[config.mk]
export PLATFORM = ihp-sg13g2
export DESIGN_NAME = msg_streamer
export DESIGN_NICKNAME = d
export VERILOG_FILES = /design/src/rtl/msg_streamer.sv
export SDC_FILE = /design/constraint.sdc
export NUM_CORES = 1
export LEC_CHECK = 0
export ABC_AREA = 1
export BUFFER_PORTS_ARGS = -buffer_cell sg13g2_buf_4
export CAP_MARGIN = 20
export CELL_PAD_IN_SITES_DETAIL_PLACEMENT = 2
export CELL_PAD_IN_SITES_GLOBAL_PLACEMENT = 2
export CORE_ASPECT_RATIO = 0.5
export CORE_UTILIZATION = 31
export DETAILED_ROUTE_END_ITERATION = 10
export GPL_ROUTABILITY_DRIVEN = 1
export HOLD_SLACK_MARGIN = 0.15
export PLACE_DENSITY_LB_ADDON = 0.3
export SYNTH_ARGS = -nofsm -noshare
export SYNTH_HDL_FRONTEND = slang
export SYNTH_SLANG_ARGS = --single-unit
[constraint.sdc]
create_clock -name clk_i -period 2.4 [get_ports clk_i]
set_input_delay 0.48 -clock clk_i [delete_from_list [all_inputs] [get_ports clk_i]]
set_output_delay 0.48 -clock clk_i [all_outputs]
set_load 0.01 [all_outputs]
[src/rtl/msg_streamer.sv]
// Character-stream source: loadable DEPTH-entry buffer played out over valid/ready.
// Optional build macro MSG_STREAMER_DIV_EN adds inter-character pacing (WAIT state).
module msg_streamer #(
   parameter int DATA_W = 8,
   parameter int DEPTH  = 64,
   parameter int IDX_W  = 6,
   parameter int DIV_W  = 16
) (
   input  logic              clk_i,
   input  logic              rst_ni,
   input  logic              wr_en_i,
   input  logic [IDX_W-1:0]  wr_addr_i,
   input  logic [DATA_W-1:0] wr_data_i,
   input  logic [IDX_W:0]    len_i,
   input  logic              loop_i,
   input  logic [DIV_W-1:0]  div_i,
   input  logic              start_i,
   input  logic              stop_i,
   output logic [DATA_W-1:0] out_data_o,
   output logic              out_valid_o,
   input  logic              out_ready_i,
   output logic              out_last_o,
   output logic              busy_o,
   output logic              done_o
);

   localparam int LW = IDX_W + 1;

   typedef enum logic [1:0] {
      ST_IDLE    = 2'd0,
      ST_PRESENT = 2'd1,
      ST_DONE    = 2'd2
`ifdef MSG_STREAMER_DIV_EN
      , ST_WAIT  = 2'd3
`endif
   } state_t;

   logic [DATA_W-1:0] buf_q [DEPTH];
   state_t            state_q;
   logic [IDX_W-1:0]  idx_q;
   logic [LW-1:0]     len_q;
   logic              loop_q;
   logic [DATA_W-1:0] out_data_q;
   logic              out_valid_q;
   logic              out_last_q;
   logic              busy_q;
   logic              done_q;

`ifdef MSG_STREAMER_DIV_EN
   logic [DIV_W-1:0]  div_q;
   logic [DIV_W-1:0]  cnt_q;
`else
   logic              div_unused_s;
   assign div_unused_s = ^div_i;
`endif

   logic [LW-1:0]     len_d;
   logic [IDX_W-1:0]  idx_d;
   logic              xfer_s;
   logic              final_s;
   logic              next_last_s;

   // Buffer write port; out-of-range addresses are dropped
   always_ff @(posedge clk_i) begin
      if (wr_en_i && (LW'(wr_addr_i) < LW'(DEPTH))) begin
         buf_q[wr_addr_i] <= wr_data_i;
      end
   end

   // Length clamp, transfer detect and next-index computation
   always_comb begin
      len_d       = {LW{1'b0}};
      idx_d       = {IDX_W{1'b0}};
      xfer_s      = out_valid_q && out_ready_i;
      final_s     = ((LW'(idx_q) + LW'(1)) == len_q);
      next_last_s = 1'b0;
      if (len_i > LW'(DEPTH)) begin
         len_d = LW'(DEPTH);
      end else begin
         len_d = len_i;
      end
      if (final_s) begin
         idx_d = {IDX_W{1'b0}};
      end else begin
         idx_d = idx_q + IDX_W'(1);
      end
      next_last_s = ((LW'(idx_d) + LW'(1)) == len_q);
   end

   // Playback FSM with registered outputs; stop outranks start and transfers
   always_ff @(posedge clk_i) begin
      if (!rst_ni) begin
         state_q     <= ST_IDLE;
         idx_q       <= {IDX_W{1'b0}};
         len_q       <= {LW{1'b0}};
         loop_q      <= 1'b0;
         out_data_q  <= {DATA_W{1'b0}};
         out_valid_q <= 1'b0;
         out_last_q  <= 1'b0;
         busy_q      <= 1'b0;
         done_q      <= 1'b0;
`ifdef MSG_STREAMER_DIV_EN
         div_q       <= {DIV_W{1'b0}};
         cnt_q       <= {DIV_W{1'b0}};
`endif
      end else if (stop_i) begin
         state_q     <= ST_IDLE;
         out_valid_q <= 1'b0;
         out_last_q  <= 1'b0;
         busy_q      <= 1'b0;
         done_q      <= 1'b0;
      end else begin
         case (state_q)
            ST_IDLE, ST_DONE: begin
               if (start_i && (len_i != {LW{1'b0}})) begin
                  len_q       <= len_d;
                  loop_q      <= loop_i;
`ifdef MSG_STREAMER_DIV_EN
                  div_q       <= div_i;
`endif
                  idx_q       <= {IDX_W{1'b0}};
                  out_data_q  <= buf_q[0];
                  out_last_q  <= (len_d == LW'(1));
                  out_valid_q <= 1'b1;
                  busy_q      <= 1'b1;
                  done_q      <= 1'b0;
                  state_q     <= ST_PRESENT;
               end
            end
            ST_PRESENT: begin
               if (xfer_s) begin
                  if (final_s && !loop_q) begin
                     state_q     <= ST_DONE;
                     out_valid_q <= 1'b0;
                     out_last_q  <= 1'b0;
                     busy_q      <= 1'b0;
                     done_q      <= 1'b1;
`ifdef MSG_STREAMER_DIV_EN
                  end else if (div_q != {DIV_W{1'b0}}) begin
                     idx_q       <= idx_d;
                     cnt_q       <= div_q;
                     out_valid_q <= 1'b0;
                     out_last_q  <= 1'b0;
                     state_q     <= ST_WAIT;
`endif
                  end else begin
                     idx_q      <= idx_d;
                     out_data_q <= buf_q[idx_d];
                     out_last_q <= next_last_s;
                  end
               end
            end
`ifdef MSG_STREAMER_DIV_EN
            // idx_q already points at the next character here
            ST_WAIT: begin
               if (cnt_q == DIV_W'(1)) begin
                  cnt_q       <= {DIV_W{1'b0}};
                  out_data_q  <= buf_q[idx_q];
                  out_last_q  <= final_s;
                  out_valid_q <= 1'b1;
                  state_q     <= ST_PRESENT;
               end else begin
                  cnt_q <= cnt_q - DIV_W'(1);
               end
            end
`endif
            default: begin
               state_q     <= ST_IDLE;
               out_valid_q <= 1'b0;
               out_last_q  <= 1'b0;
               busy_q      <= 1'b0;
               done_q      <= 1'b0;
            end
         endcase
      end
   end

   assign out_data_o  = out_data_q;
   assign out_valid_o = out_valid_q;
   assign out_last_o  = out_last_q;
   assign busy_o      = busy_q;
   assign done_o      = done_q;

endmodule

Word level (Yosys, flattened, before mapping)
Memory sizes are Yosys's and may differ from the RTL's.
Index checks and enable logic that the tools add are counted.

operators by class
  bitwise logic cells = 2
  shift operators = 0
  $add $sub $neg = 3
  $mul = 0
  eq/ne operators = 9
  reductions and logical operators = 13
  magnitude comparators = 1
  muxes and demuxes = 28
  divide/modulo/power cells = 0

operator list
  kind                                            count
  2-to-1 mux 6 bit                                4
  2-to-1 mux 8 bit                                3
  case mux 8 bit (2 select lines)                 1
  adder 6 x 1 -> 7 bit (second input constant)    2
  == test 7 bit                                   2
  case mux 6 bit (2 select lines)                 1
  2-to-1 mux 1 bit                                11
  != test 2 bit (second input constant)           4
  == test 7 x 1 -> 1 bit (second input constant)  1
  > comparator 7 bit (second input constant)      1
  2-to-1 mux 7 bit                                1
  nonzero test 7 bit                              1
  adder 6 x 1 -> 6 bit (second input constant)    1
  2-to-1 mux 2 bit                                3
  case mux 1 bit (2 select lines)                 3
  AND reduction 3 bit                             2
  AND reduction 5 bit                             1
  case mux 2 bit (2 select lines)                 1
  OR reduction 2 bit                              2
  logical AND 1 bit                               3
  == test 2 x 1 -> 1 bit (second input constant)  1
  == test 2 bit (second input constant)           1
  logical NOT 2 bit                               1
  NOT 1 bit                                       2
  other kinds (3)                                 3

word-level totals
  word-level logic and storage cells = 65
  latch bits = 0
  RAM bits = 512
  input port bits = 44
  output and inout port bits = 12
  register bits after elaboration = 27
  memory bits (read-only) = 0
  memories kept = 1

memories
  name   words  width  read ports  clocked after memory_dff  wr ports  RTL line  source
  buf_q  64     8      2           0                         1         38        logic [DATA_W-1:0] buf_q [DEPTH];

Logic depth before layout (Yosys ltp)
Gate-level depths: netlist of the first run.

  depth in word-level cells = 8
  depth in mapped cells = 28
  gate-level depth less buffers = 24

Least setup slack after synthesis of the first run
No wires, ideal clock.

  kind = register -> register
  from = register idx_q[1]
  to = register out_data_q[2] (netlist: out_data_o[2])
  setup slack = 0.546 ns
  path buffers = 6
  data arrival time = 1.728 ns
  cell stages (with the launch flop) = 25
  cells stage by stage = dfrbpq_1 > buf_8 > xnor2_1 > inv_2 > nand2_1 > nand3_1 > nor2_1 > nand2_1 > nor2_2 > nand2_2 > buf_8 > nand2_2 > buf_8 > nor2_2 > buf_8 > buf_16 > buf_16 > a21oi_1 > nand3_1 > nand3_1 > nand3_1 > nand3_1 > nand3_1 > nand2_1 > a21oi_1

between the ends
  word-level cells in the longest chain between the ends = 7

RTL lines
  element                          RTL line  source
  from (decl)                      40        logic [IDX_W-1:0] idx_q;
  from (signal assigned)           94        idx_q <= {IDX_W{1'b0}};
  from (signal assigned)           121       idx_q <= {IDX_W{1'b0}};
  from (signal assigned)           147       idx_q <= idx_d;
  adder 6 x 1 -> 7 bit             75        final_s = ((LW'(idx_q) + LW'(1)) == len_q);
  == test 7 bit                    75
  2-to-1 mux 6 bit                 82        if (final_s) begin
  memory (64 x 8 bit)              --
  2-to-1 mux 8 bit                 132       if (final_s && !loop_q) begin
  2-to-1 mux 8 bit                 131       if (xfer_s) begin
  case mux 8 bit (2 select lines)  113       case (state_q)
  to (signal assigned)             97        out_data_q <= {DATA_W{1'b0}};
  to (signal assigned)             122       out_data_q <= buf_q[0];
  to (signal assigned)             148       out_data_q <= buf_q[idx_d];
  to (decl)                        43        logic [DATA_W-1:0] out_data_q;

Several ways; a longest one is shown, not always the timed one. The select of a mux whose other input is x is not followed.
A chain may end at the register's enable or synchronous reset.

Worst setup path after layout of the first run
  from = register idx_q[0]
  to = register out_data_q[1] (netlist: out_data_o[1])

The elaborated chain is that of the path after synthesis.

==> flow_summary.json, run 1 <==
{
  "hold_buffers": 0,
  "clock_path_buffers": 3,
  "fanout_violations": 1,
  "fp.dieH_um": 315,
  "finalSetupTns_ns": -0.949,
  "track_usage_pct": 9.09,
  "p_leak_nw": 6140,
  "drtIter0Drc": 973,
  "start_util_pct": 31.5,
  "antenna_found_initial": 0,
  "rsz0062_at_grt": "true",
  "portBuffers": 39,
  "failed_checks": "fanout limit, setup timing",
  "drv_cap": 0,
  "hold_path_class": "flip-flop to flip-flop",
  "dp_slack_ns": -0.418,
  "fp.coreArea_sq_um": 155000,
  "post-route-worst-setup-slack_ns": -0.141,
  "period_needed_ns": 2.54,
  "h-tree-depth": 4,
  "crit_type": "flip-flop to flip-flop",
  "multiInputGateArea_sq_um": 18800,
  "hold_slack_ns": 0.285,
  "end_kind": "flip-flop",
  "maxSlewHeadroom_pct": 83.4,
  "cp.depth": 25,
  "finalWirelength_um": 133000,
  "critPathBufInv": 7,
  "placed_area_sq_um": 55200,
  "r2r_slack_ns": -0.14,
  "finClkSkew_ns": 0.00869,
  "first_global_vias": 25400,
  "synth_area_per_cell_sq_um": 15.6,
  "fillers": 10400,
  "register_area_sq_um": 26300,
  "ant_nets": 0,
  "ys_warn_count": 1,
  "worstMarginPinSlew_ns": 0.416,
  "drive_gt1_share_pct": 9.65,
  "fmax_ghz": 0.394,
  "drc": 0,
  "cts.sinks": 537,
  "gr-total-overflow": 0,
  "start_kind": "flip-flop",
  "area_delta_synth_final_pct": 24.1,
  "root_buffer": "buf_16",
  "maxSlewViolCount": 0,
  "cts.clk_slew.worst_paths_ns": 0.02,
  "rows": 73,
  "critical-path-slowest-cell": "dfrbpq_2",
  "synth_cells": 3117,
  "crit_family": "simple AND/OR/NAND/NOR gates",
  "grt_first_pass_wirelength_um": 197000,
  "cts_buffers": 85,
  "cpMostUsedCell": "nand2_2",
  "cts_tree": "built",
  "dp.cells": 3907,
  "tapCellCount": 0,
  "pwr_density_cell_nw_per_um2": 436,
  "cp.arrival_ns": 2.75,
  "grt_max_degree": 17,
  "finalSetupViolations": 8,
  "ir_worst_vdd_v": 0.0199,
  "dp_hpwl_um": 101000,
  "die_w_um": 596,
  "nets": 4064,
  "yosysSeqAreaShare_pct": 54.0,
  "total_power_mw": 26.3,
  "critPathMaxStageDelay_ns": 0.19,
  "worstPathRequired_ns": 2.61,
  "ys_seq_elements": 537,
  "utilization_pct": 39.1,
  "min_period_over_period_pct": 106,
  "r2r_cells": 25,
  "status": "finished with violations",
  "place_congestion": 0.440,
  "die-area_sq_um": 188000,
  "hold_depth": 2,
  "hold_viol": 0,
  "layout_common_cells": "781 x nand2_1, 537 x tiehi, 535 x dfrbpq_1",
  "dr.pass1.iters": 5,
  "netlist_area_sq_um": 48700,
  "cp_max_fo": 8,
  "fin_area_sq_um": 60500,
  "viasPerCell": 5.67,
  "avgRoutedWirePerCell_um": 32.9,
  "num_io_pins": 56,
  "n_antenna_cell": 0,
  "mostFrequentLayoutCell": "nand2_1",
  "num_vias": 22800,
  "synthDistinctLibCells": 30,
  "clk_latency_ns": 0.34,
  "final_cells": 4032
}
==> worst paths after layout <==
| kind | startpoint | end |
|---|---|---|
| worst max register to register | idx_q[0]$_SDFFE_PN0P_ | out_data_o[1]$_SDFFE_PN0P_ |
| worst max-delay path | idx_q[0]$_SDFFE_PN0P_ | out_data_o[1]$_SDFFE_PN0P_ |
| worst min-delay path | buf_q[44][3]$_DFFE_PP_ | buf_q[44][3]$_DFFE_PP_ |
| worst min register to register | buf_q[44][3]$_DFFE_PP_ | buf_q[44][3]$_DFFE_PP_ |
==> per-layer routing <==
metal / global-route usage [%] / routed length, um
Metal4: 0.0421 / 1070
Metal3: 16.0 / 63200
Metal2: 20.7 / 68200
Metal5: 0 / 50
==> worst register-to-register path, stage delays in order, from the launching register on <==
cell and delay, ns:
dfrbpq_2 0.19, nand2_2 0.08, nor2b_2 0.07, nand3_1 0.17, nand2_2 0.07, nand2_2 0.07
inv_2 0.04, nand2_2 0.05, nor2b_2 0.09, nand2_2 0.08, buf_2 0.12, nand2_2 0.07
buf_8 0.09, inv_8 0.06, buf_8 0.11, buf_2 0.10, buf_2 0.12, nand2_1 0.09
nor2b_2 0.08, nand2_1 0.06, nand3_1 0.05, nand3_1 0.18, nand3_1 0.08, nand3_1 0.16
nand2_1 0.07, a21oi_1 0.06
==> state kept, by name, indices dropped and copies added (netlist names) <==
| signal | flops |
|---|---|
| len_q | 7 |
| out_data_o | 8 |
| idx_q | 6 |
| out_last_o | 1 |
| loop_q | 1 |
| buf_q | 512 |
| state_q | 2 |
==> cell usage after synthesis (all sizes together) <==
cell type	instances	area share, %
a21oi	122	2.3
a22oi	23	0.51
and2	1	0.019
buf	326	7.0
dfrbpq	537	54
inv	51	0.61
nand2	802	12
nand2b	240	4.5
nand3	344	6.4
nand4	18	0.40
nor2	44	0.69
nor2b	38	0.72
nor3	24	0.46
nor4	3	0.089
o21ai	532	9.9
tiehi	1	0.015
xnor2	8	0.24
xor2	3	0.089
==> cell families (layout without fill, tap and decap cells) <==
logic type / after synthesis / in the layout / share of synthesized area [%]
buf+inv: 377 / 756 / 7.61
simple gates: 1514 / 1514 / 25.3
xor+xnor: 11 / 11 / 0.328
compound gates: 677 / 677 / 12.8
flops: 537 / 537 / 54.0
other cells: 1 / 537 / 0.0149
==> area by class of cell <==
type | instances | area share (%)
multi-input cells | 2202 | 31.1
repair buffers | 606 | 11.1
inverters | 51 | 0.510
tie cells | 537 | 6.45
flip-flops and latches | 537 | 43.5
clock inverters | 1 | 0.00900
clock buffers | 98 | 7.35
==> timing repair <==
action | 4_1_cts | 5_1_grt
setup endpoints to repair | 9 | 9
gates resized for setup | 70 | 17
pin swaps | 63 | 30
setup buffers | 19 | 11
==> where the power goes <==
group | internal (mW) | switching (mW)
Clock | 5.93 | 3.02
Sequential | 13.6 | 0.372
Combinational | 1.41 | 1.98
Note: power is estimated with default switching activity, not from simulation.
==> run 2: changes to the inputs <==
RECOVER_POWER = 100   (was not set)
==> run 2 against run 1 <==
  * The run still ends with fanout limit, setup timing unresolved
  * Routed wire length about the same
  * Register-to-register slack about the same
  * Non-clock buffer count did not move
  * Core utilization decreased by 0.053 points
  * Hold slack hardly changed
  * Sequential share of layout area rose by 0.059 points
  * Critical path type unchanged
  * Critical endpoint unchanged
  * Largest power group unchanged
  * Highest routed layer unchanged
==> flow_summary.json, run 2 (synthesized netlist as in run 1, its figures left out) <==
{
  "hold_viol": 0,
  "ant_nets": 0,
  "rows": 73,
  "antenna_found_initial": 0,
  "layout_common_cells": "781 x nand2_1, 537 x tiehi, 535 x dfrbpq_1",
  "hold_depth": 2,
  "cts_tree": "built",
  "fanout_violations": 1,
  "area_delta_synth_final_pct": 24.0,
  "place_congestion": 0.440,
  "portBuffers": 39,
  "drc": 0,
  "avgRoutedWirePerCell_um": 32.9,
  "min_from": "buf_q[44][3]$_DFFE_PP_",
  "worstPathRequired_ns": 2.61,
  "r2r_slack_ns": -0.15,
  "die-area_sq_um": 188000,
  "p_leak_nw": 6140,
  "reg2reg_to": "out_data_o[1]$_SDFFE_PN0P_",
  "fp.dieH_um": 315,
  "n_antenna_cell": 0,
  "gr-total-overflow": 0,
  "viasPerCell": 5.68,
  "ir_worst_vdd_v": 0.0199,
  "finalWirelength_um": 133000,
  "combPwrFrac_pct": 12.8,
  "num_vias": 22900,
  "hold_path_class": "flip-flop to flip-flop",
  "cp.arrival_ns": 2.76,
  "drtIter0Drc": 1022,
  "p_int_mw": 21.0,
  "dr.pass1.iters": 5,
  "clk_latency_ns": 0.34,
  "root_buffer": "buf_16",
  "cp_max_fo": 8,
  "r2r_cells": 25,
  "start_util_pct": 31.5,
  "total_power_mw": 26.3,
  "cts.clk_slew.worst_paths_ns": 0.02,
  "rsz0062_at_grt": "true",
  "maxSlewViolCount": 0,
  "status": "finished with violations",
  "nets": 4064,
  "whs_endpoint": "buf_q[44][3]$_DFFE_PP_",
  "finalSetupTns_ns": -0.912,
  "regMostFlops": "buf_q",
  "fmax_ghz": 0.392,
  "finalSetupViolations": 8,
  "finClkSkew_ns": 0.00894,
  "post-route-worst-setup-slack_ns": -0.150,
  "min_period_over_period_pct": 106,
  "tapCellCount": 0,
  "crit_type": "flip-flop to flip-flop",
  "switchingPower_mw": 5.36,
  "hold_slack_ns": 0.285,
  "largest_reg_flops": 512,
  "clock_path_buffers": 3,
  "grt_max_degree": 17,
  "topRoutingLayerUsed": "Metal5",
  "p_sw_share_pct": 20.4,
  "drv_cap": 0,
  "dp_slack_ns": -0.418,
  "wl_metal4_um": 1020,
  "mostFrequentLayoutCell": "nand2_1",
  "first_global_vias": 25400,
  "drive_gt1_share_pct": 8.80,
  "power_frac_seq_pct": 53.2,
  "period_needed_ns": 2.55,
  "pwr-share-clk_pct": 34.0,
  "failed_checks": "fanout limit, setup timing",
  "maxSlewHeadroom_pct": 76.5,
  "worstMarginPinSlew_ns": 0.589,
  "die_w_um": 596,
  "num_io_pins": 56,
  "wl_metal3_um": 63200,
  "fp.coreArea_sq_um": 155000,
  "dp_hpwl_um": 101000,
  "routedLengthmetal2_um": 68200,
  "cts.sinks": 537,
  "fillers": 10400,
  "cts_buffers": 85,
  "track_usage_pct": 9.09,
  "pwr_density_cell_nw_per_um2": 436,
  "grt_first_pass_wirelength_um": 197000,
  "end_kind": "flip-flop",
  "reg2reg_from": "idx_q[0]$_SDFFE_PN0P_",
  "start_kind": "flip-flop",
  "hold_buffers": 0,
  "h-tree-depth": 4
}
run 2: routing by layer:
layer   vias up  global-route usage [%]
Metal3      145                    16.0
Metal2    10800                    20.7
Metal5        -                       0
Metal1    12000                       -
Metal4        5                  0.0421
run 2: worst max-delay path by stage:
stage / startpoint / endpoint / slack, ns / cells past startpoint
detailed placement: idx_q[0]$_SDFFE_PN0P_ / out_data_o[1]$_SDFFE_PN0P_ / -0.42 / 24
finish: idx_q[0]$_SDFFE_PN0P_ / out_data_o[1]$_SDFFE_PN0P_ / -0.15 / 25
floorplan: idx_q[1]$_SDFFE_PN0P_ / out_data_o[2]$_SDFFE_PN0P_ / 0.55 / 24
global route: idx_q[1]$_SDFFE_PN0P_ / out_data_o[6]$_SDFFE_PN0P_ / -0.40 / 22
CTS: idx_q[0]$_SDFFE_PN0P_ / out_data_o[6]$_SDFFE_PN0P_ / -0.11 / 21
global placement: idx_q[0]$_SDFFE_PN0P_ / out_data_o[1]$_SDFFE_PN0P_ / -0.39 / 24
run 2: per-stage QoR:
step,std cells,instance area (sq um),util [%]
global route,4032,60400,39.1
CTS,4022,60300,39.0
finish,4032,60400,39.1
global placement,3907,55200,35.7
detailed placement,3907,55200,35.7
floorplan,3653,52600,-
run 2: layout make-up:
cell class              instances  area [sq um]  share of cell area, %
clock buffers                  98          4450                   7.36
clock inverters                 1          5.44                0.00902
inverters                      51           308                  0.511
multi-input cells            2202         18800                   31.1
flip-flops and latches        537         26300                   43.6
tie cells                     537          3900                   6.46
repair buffers                606          6610                   11.0
run 2: power by group through the flow:
stage	clock network, mW	logic (mW)	registers [mW]
after global placement	0	3.14	14.1
after floorplan	0	1.98	14.0
after detailed placement	0	3.25	14.1
final	8.95	3.38	14.0
after CTS	9.03	3.38	14.0
after global routing	9.38	3.78	14.1
run 2: critical path: stages (launching register included):
cell and delay, ns:
dfrbpq_2 0.19, nand2_2 0.08, nor2b_2 0.07, nand3_1 0.17
nand2_2 0.07, nand2_2 0.07, inv_2 0.04, nand2_2 0.05
nor2b_2 0.09, nand2_2 0.08, buf_2 0.12, nand2_2 0.07
buf_8 0.09, inv_8 0.05, buf_8 0.11, buf_2 0.10
buf_2 0.13, nand2_1 0.09, nor2b_2 0.08, nand2_1 0.06
nand3_1 0.05, nand3_1 0.18, nand3_1 0.08, nand3_1 0.16
nand2_1 0.07, a21oi_1 0.06
run 2: what timing repair did:
action / CTS / global route
setup buffers: 19 / 11
gates resized for setup: 70 / 17
endpoints found under the setup margin: 9 / 9
pin swaps: 63 / 30
==> run 3: changes to the inputs <==
==> constraint.sdc (replaced) <==
create_clock -name clk_i -period 2.4 [get_ports clk_i]
set_input_delay 0.24 -clock clk_i [delete_from_list [all_inputs] [get_ports clk_i]]
set_output_delay 0.24 -clock clk_i [all_outputs]
set_load 0.01 [all_outputs]
==> run 3 against run 2 <==
  * The flow still finishes with violations (fanout limit, setup timing)
  * Die area unchanged
  * Via count grew 0.34%
  * Setup slack lost 0.061 ns
  * Global-route usage is essentially flat
  * Largest cell class unchanged
  * Highest routed layer unchanged
==> flow_summary.json, run 3 (synthesized netlist as in run 1, its figures left out) <==
{
  "fillers": 10400,
  "die_w_um": 596,
  "dp_hpwl_um": 101000,
  "p_leak_nw": 6130,
  "fp.dieH_um": 315,
  "topRoutingLayerUsed": "Metal5",
  "cts_buffers": 85,
  "wl_metal3_um": 64400,
  "r2r_slack_ns": -0.21,
  "place_congestion": 0.465,
  "pwr_density_cell_nw_per_um2": 436,
  "die-area_sq_um": 188000,
  "final_cells": 4024,
  "whs_endpoint": "buf_q[36][2]$_DFFE_PP_",
  "rsz0062_at_grt": "true",
  "finalSetupViolations": 8,
  "regMostFlops": "buf_q",
  "num_io_pins": 56,
  "nets": 4056,
  "portBuffers": 39,
  "drive_gt1_share_pct": 9.34,
  "routedLengthmetal2_um": 67700,
  "gr-total-overflow": 0,
  "start_kind": "flip-flop",
  "h-tree-depth": 4,
  "grt_max_degree": 17,
  "rows": 73,
  "maxSlewViolCount": 0,
  "start_util_pct": 31.5,
  "num_vias": 23000,
  "reg2reg_from": "idx_q[1]$_SDFFE_PN0P_",
  "drtIter0Drc": 927,
  "avgRoutedWirePerCell_um": 33.2,
  "end_kind": "flip-flop",
  "finalWirelength_um": 134000,
  "tapCellCount": 0,
  "maxSlewHeadroom_pct": 76.3,
  "hold_depth": 3,
  "cts_tree": "built",
  "min_from": "wr_data_i[2]",
  "reg2reg_to": "out_data_o[6]$_SDFFE_PN0P_",
  "hold_path_class": "input pin to flip-flop",
  "clock_path_buffers": 3,
  "cts.sinks": 537,
  "layout_common_cells": "773 x nand2_1, 537 x tiehi, 535 x dfrbpq_1",
  "post-route-worst-setup-slack_ns": -0.211,
  "grt_first_pass_wirelength_um": 197000,
  "n_antenna_cell": 0,
  "dr.pass1.iters": 5,
  "r2r_cells": 23,
  "fmax_ghz": 0.383,
  "hold_viol": 0,
  "drc": 0,
  "drv_cap": 0,
  "cp_max_fo": 8,
  "min_period_over_period_pct": 109,
  "clk_latency_ns": 0.34,
  "cts.clk_slew.worst_paths_ns": 0.03,
  "cp.arrival_ns": 2.82,
  "period_needed_ns": 2.61,
  "status": "finished with violations",
  "finClkSkew_ns": 0.00602,
  "root_buffer": "buf_16",
  "viasPerCell": 5.71,
  "finalSetupTns_ns": -1.14,
  "failed_checks": "fanout limit, setup timing",
  "wl_metal4_um": 1360,
  "track_usage_pct": 9.12,
  "worstPathRequired_ns": 2.61,
  "ant_nets": 0,
  "ir_worst_vdd_v": 0.0196,
  "mostFrequentLayoutCell": "nand2_1",
  "fanout_violations": 1,
  "first_global_vias": 25400,
  "antenna_found_initial": 0,
  "largest_reg_flops": 512,
  "fp.coreArea_sq_um": 155000,
  "crit_type": "flip-flop to flip-flop",
  "dp.cells": 3885,
  "area_delta_synth_final_pct": 24.3,
  "worstMarginPinSlew_ns": 0.594
}
[run 3: timing repair]
item,4_1_cts,5_1_grt
hold endpoints to repair,13,0
gates cloned,0,0
hold buffers,14,0
pin swaps,38,59
gates resized for setup,56,59
setup endpoints to repair,9,9
setup buffers,21,10
[run 3: power by group]
group / internal, mW / total, mW / switching [mW]
clock network: 5.93 / 8.94 / 3.01
logic: 1.45 / 3.43 / 1.99
registers: 13.6 / 14.0 / 0.378
total: 21.0 / 26.4 / 5.38
[run 3: layout make-up]
type	instances	area (sq um)	area share [%]
Sequential cell	537	26300	43.5
Multi-Input combinational cell	2202	18800	31.1
Timing Repair Buffer	598	6710	11.1
Clock buffer	98	4450	7.35
Tie cell	537	3900	6.44
Inverter	51	308	0.510
Clock inverter	1	5.44	0.00899
[run 3: worst max path at each step]
stage | start | endpoint | slack [ns] | cells after the start
floorplan | idx_q[1]$_SDFFE_PN0P_ | out_data_o[2]$_SDFFE_PN0P_ | 0.55 | 24
detailed placement | idx_q[1]$_SDFFE_PN0P_ | out_data_o[2]$_SDFFE_PN0P_ | -0.43 | 24
global placement | idx_q[1]$_SDFFE_PN0P_ | out_data_o[4]$_SDFFE_PN0P_ | -0.20 | 24
global route | idx_q[1]$_SDFFE_PN0P_ | out_data_o[2]$_SDFFE_PN0P_ | -0.39 | 25
finish | idx_q[1]$_SDFFE_PN0P_ | out_data_o[6]$_SDFFE_PN0P_ | -0.21 | 23
CTS | idx_q[0]$_SDFFE_PN0P_ | out_data_o[6]$_SDFFE_PN0P_ | -0.14 | 22
[run 3: metrics by stage]
step                setup slack (ns)  power (mW)  hold WS (ns)  utilization [%]  cell area, sq um
global route                  -0.392        27.3         0.178             39.2             60500
detailed placement            -0.427        17.3         0.279             35.6             55000
CTS                           -0.136        26.4         0.153             38.9             60200
global placement              -0.198        17.2         0.275             35.6             55000
floorplan                      0.546        15.9         0.266                -             52600
finish                        -0.211        26.4         0.224             39.2             60500
[run 3: metal layers]
metal   global-route usage, %  vias to the layer above
Metal1                      -                    12000
Metal2                   20.6                    10800
Metal3                   16.1                      160
Metal4                 0.0776                        2
Metal5                      0                        -
[run 3: critical path, cell delays in order, from the launching register on]
cell	delay, ns
dfrbpq_2	0.20
nand2_2	0.10
nor2b_2	0.08
nand3_1	0.14
nand2_1	0.08
nand2_2	0.07
inv_2	0.04
nand2_2	0.04
nor2b_2	0.09
nand2_2	0.08
nand2_2	0.17
buf_8	0.14
buf_8	0.10
buf_8	0.10
buf_16	0.07
buf_4	0.10
nand3_1	0.07
nand3_1	0.14
nand3_1	0.07
nand3_1	0.20
nand3_1	0.10
nand3_1	0.17
nand2_1	0.09
a21oi_2	0.06
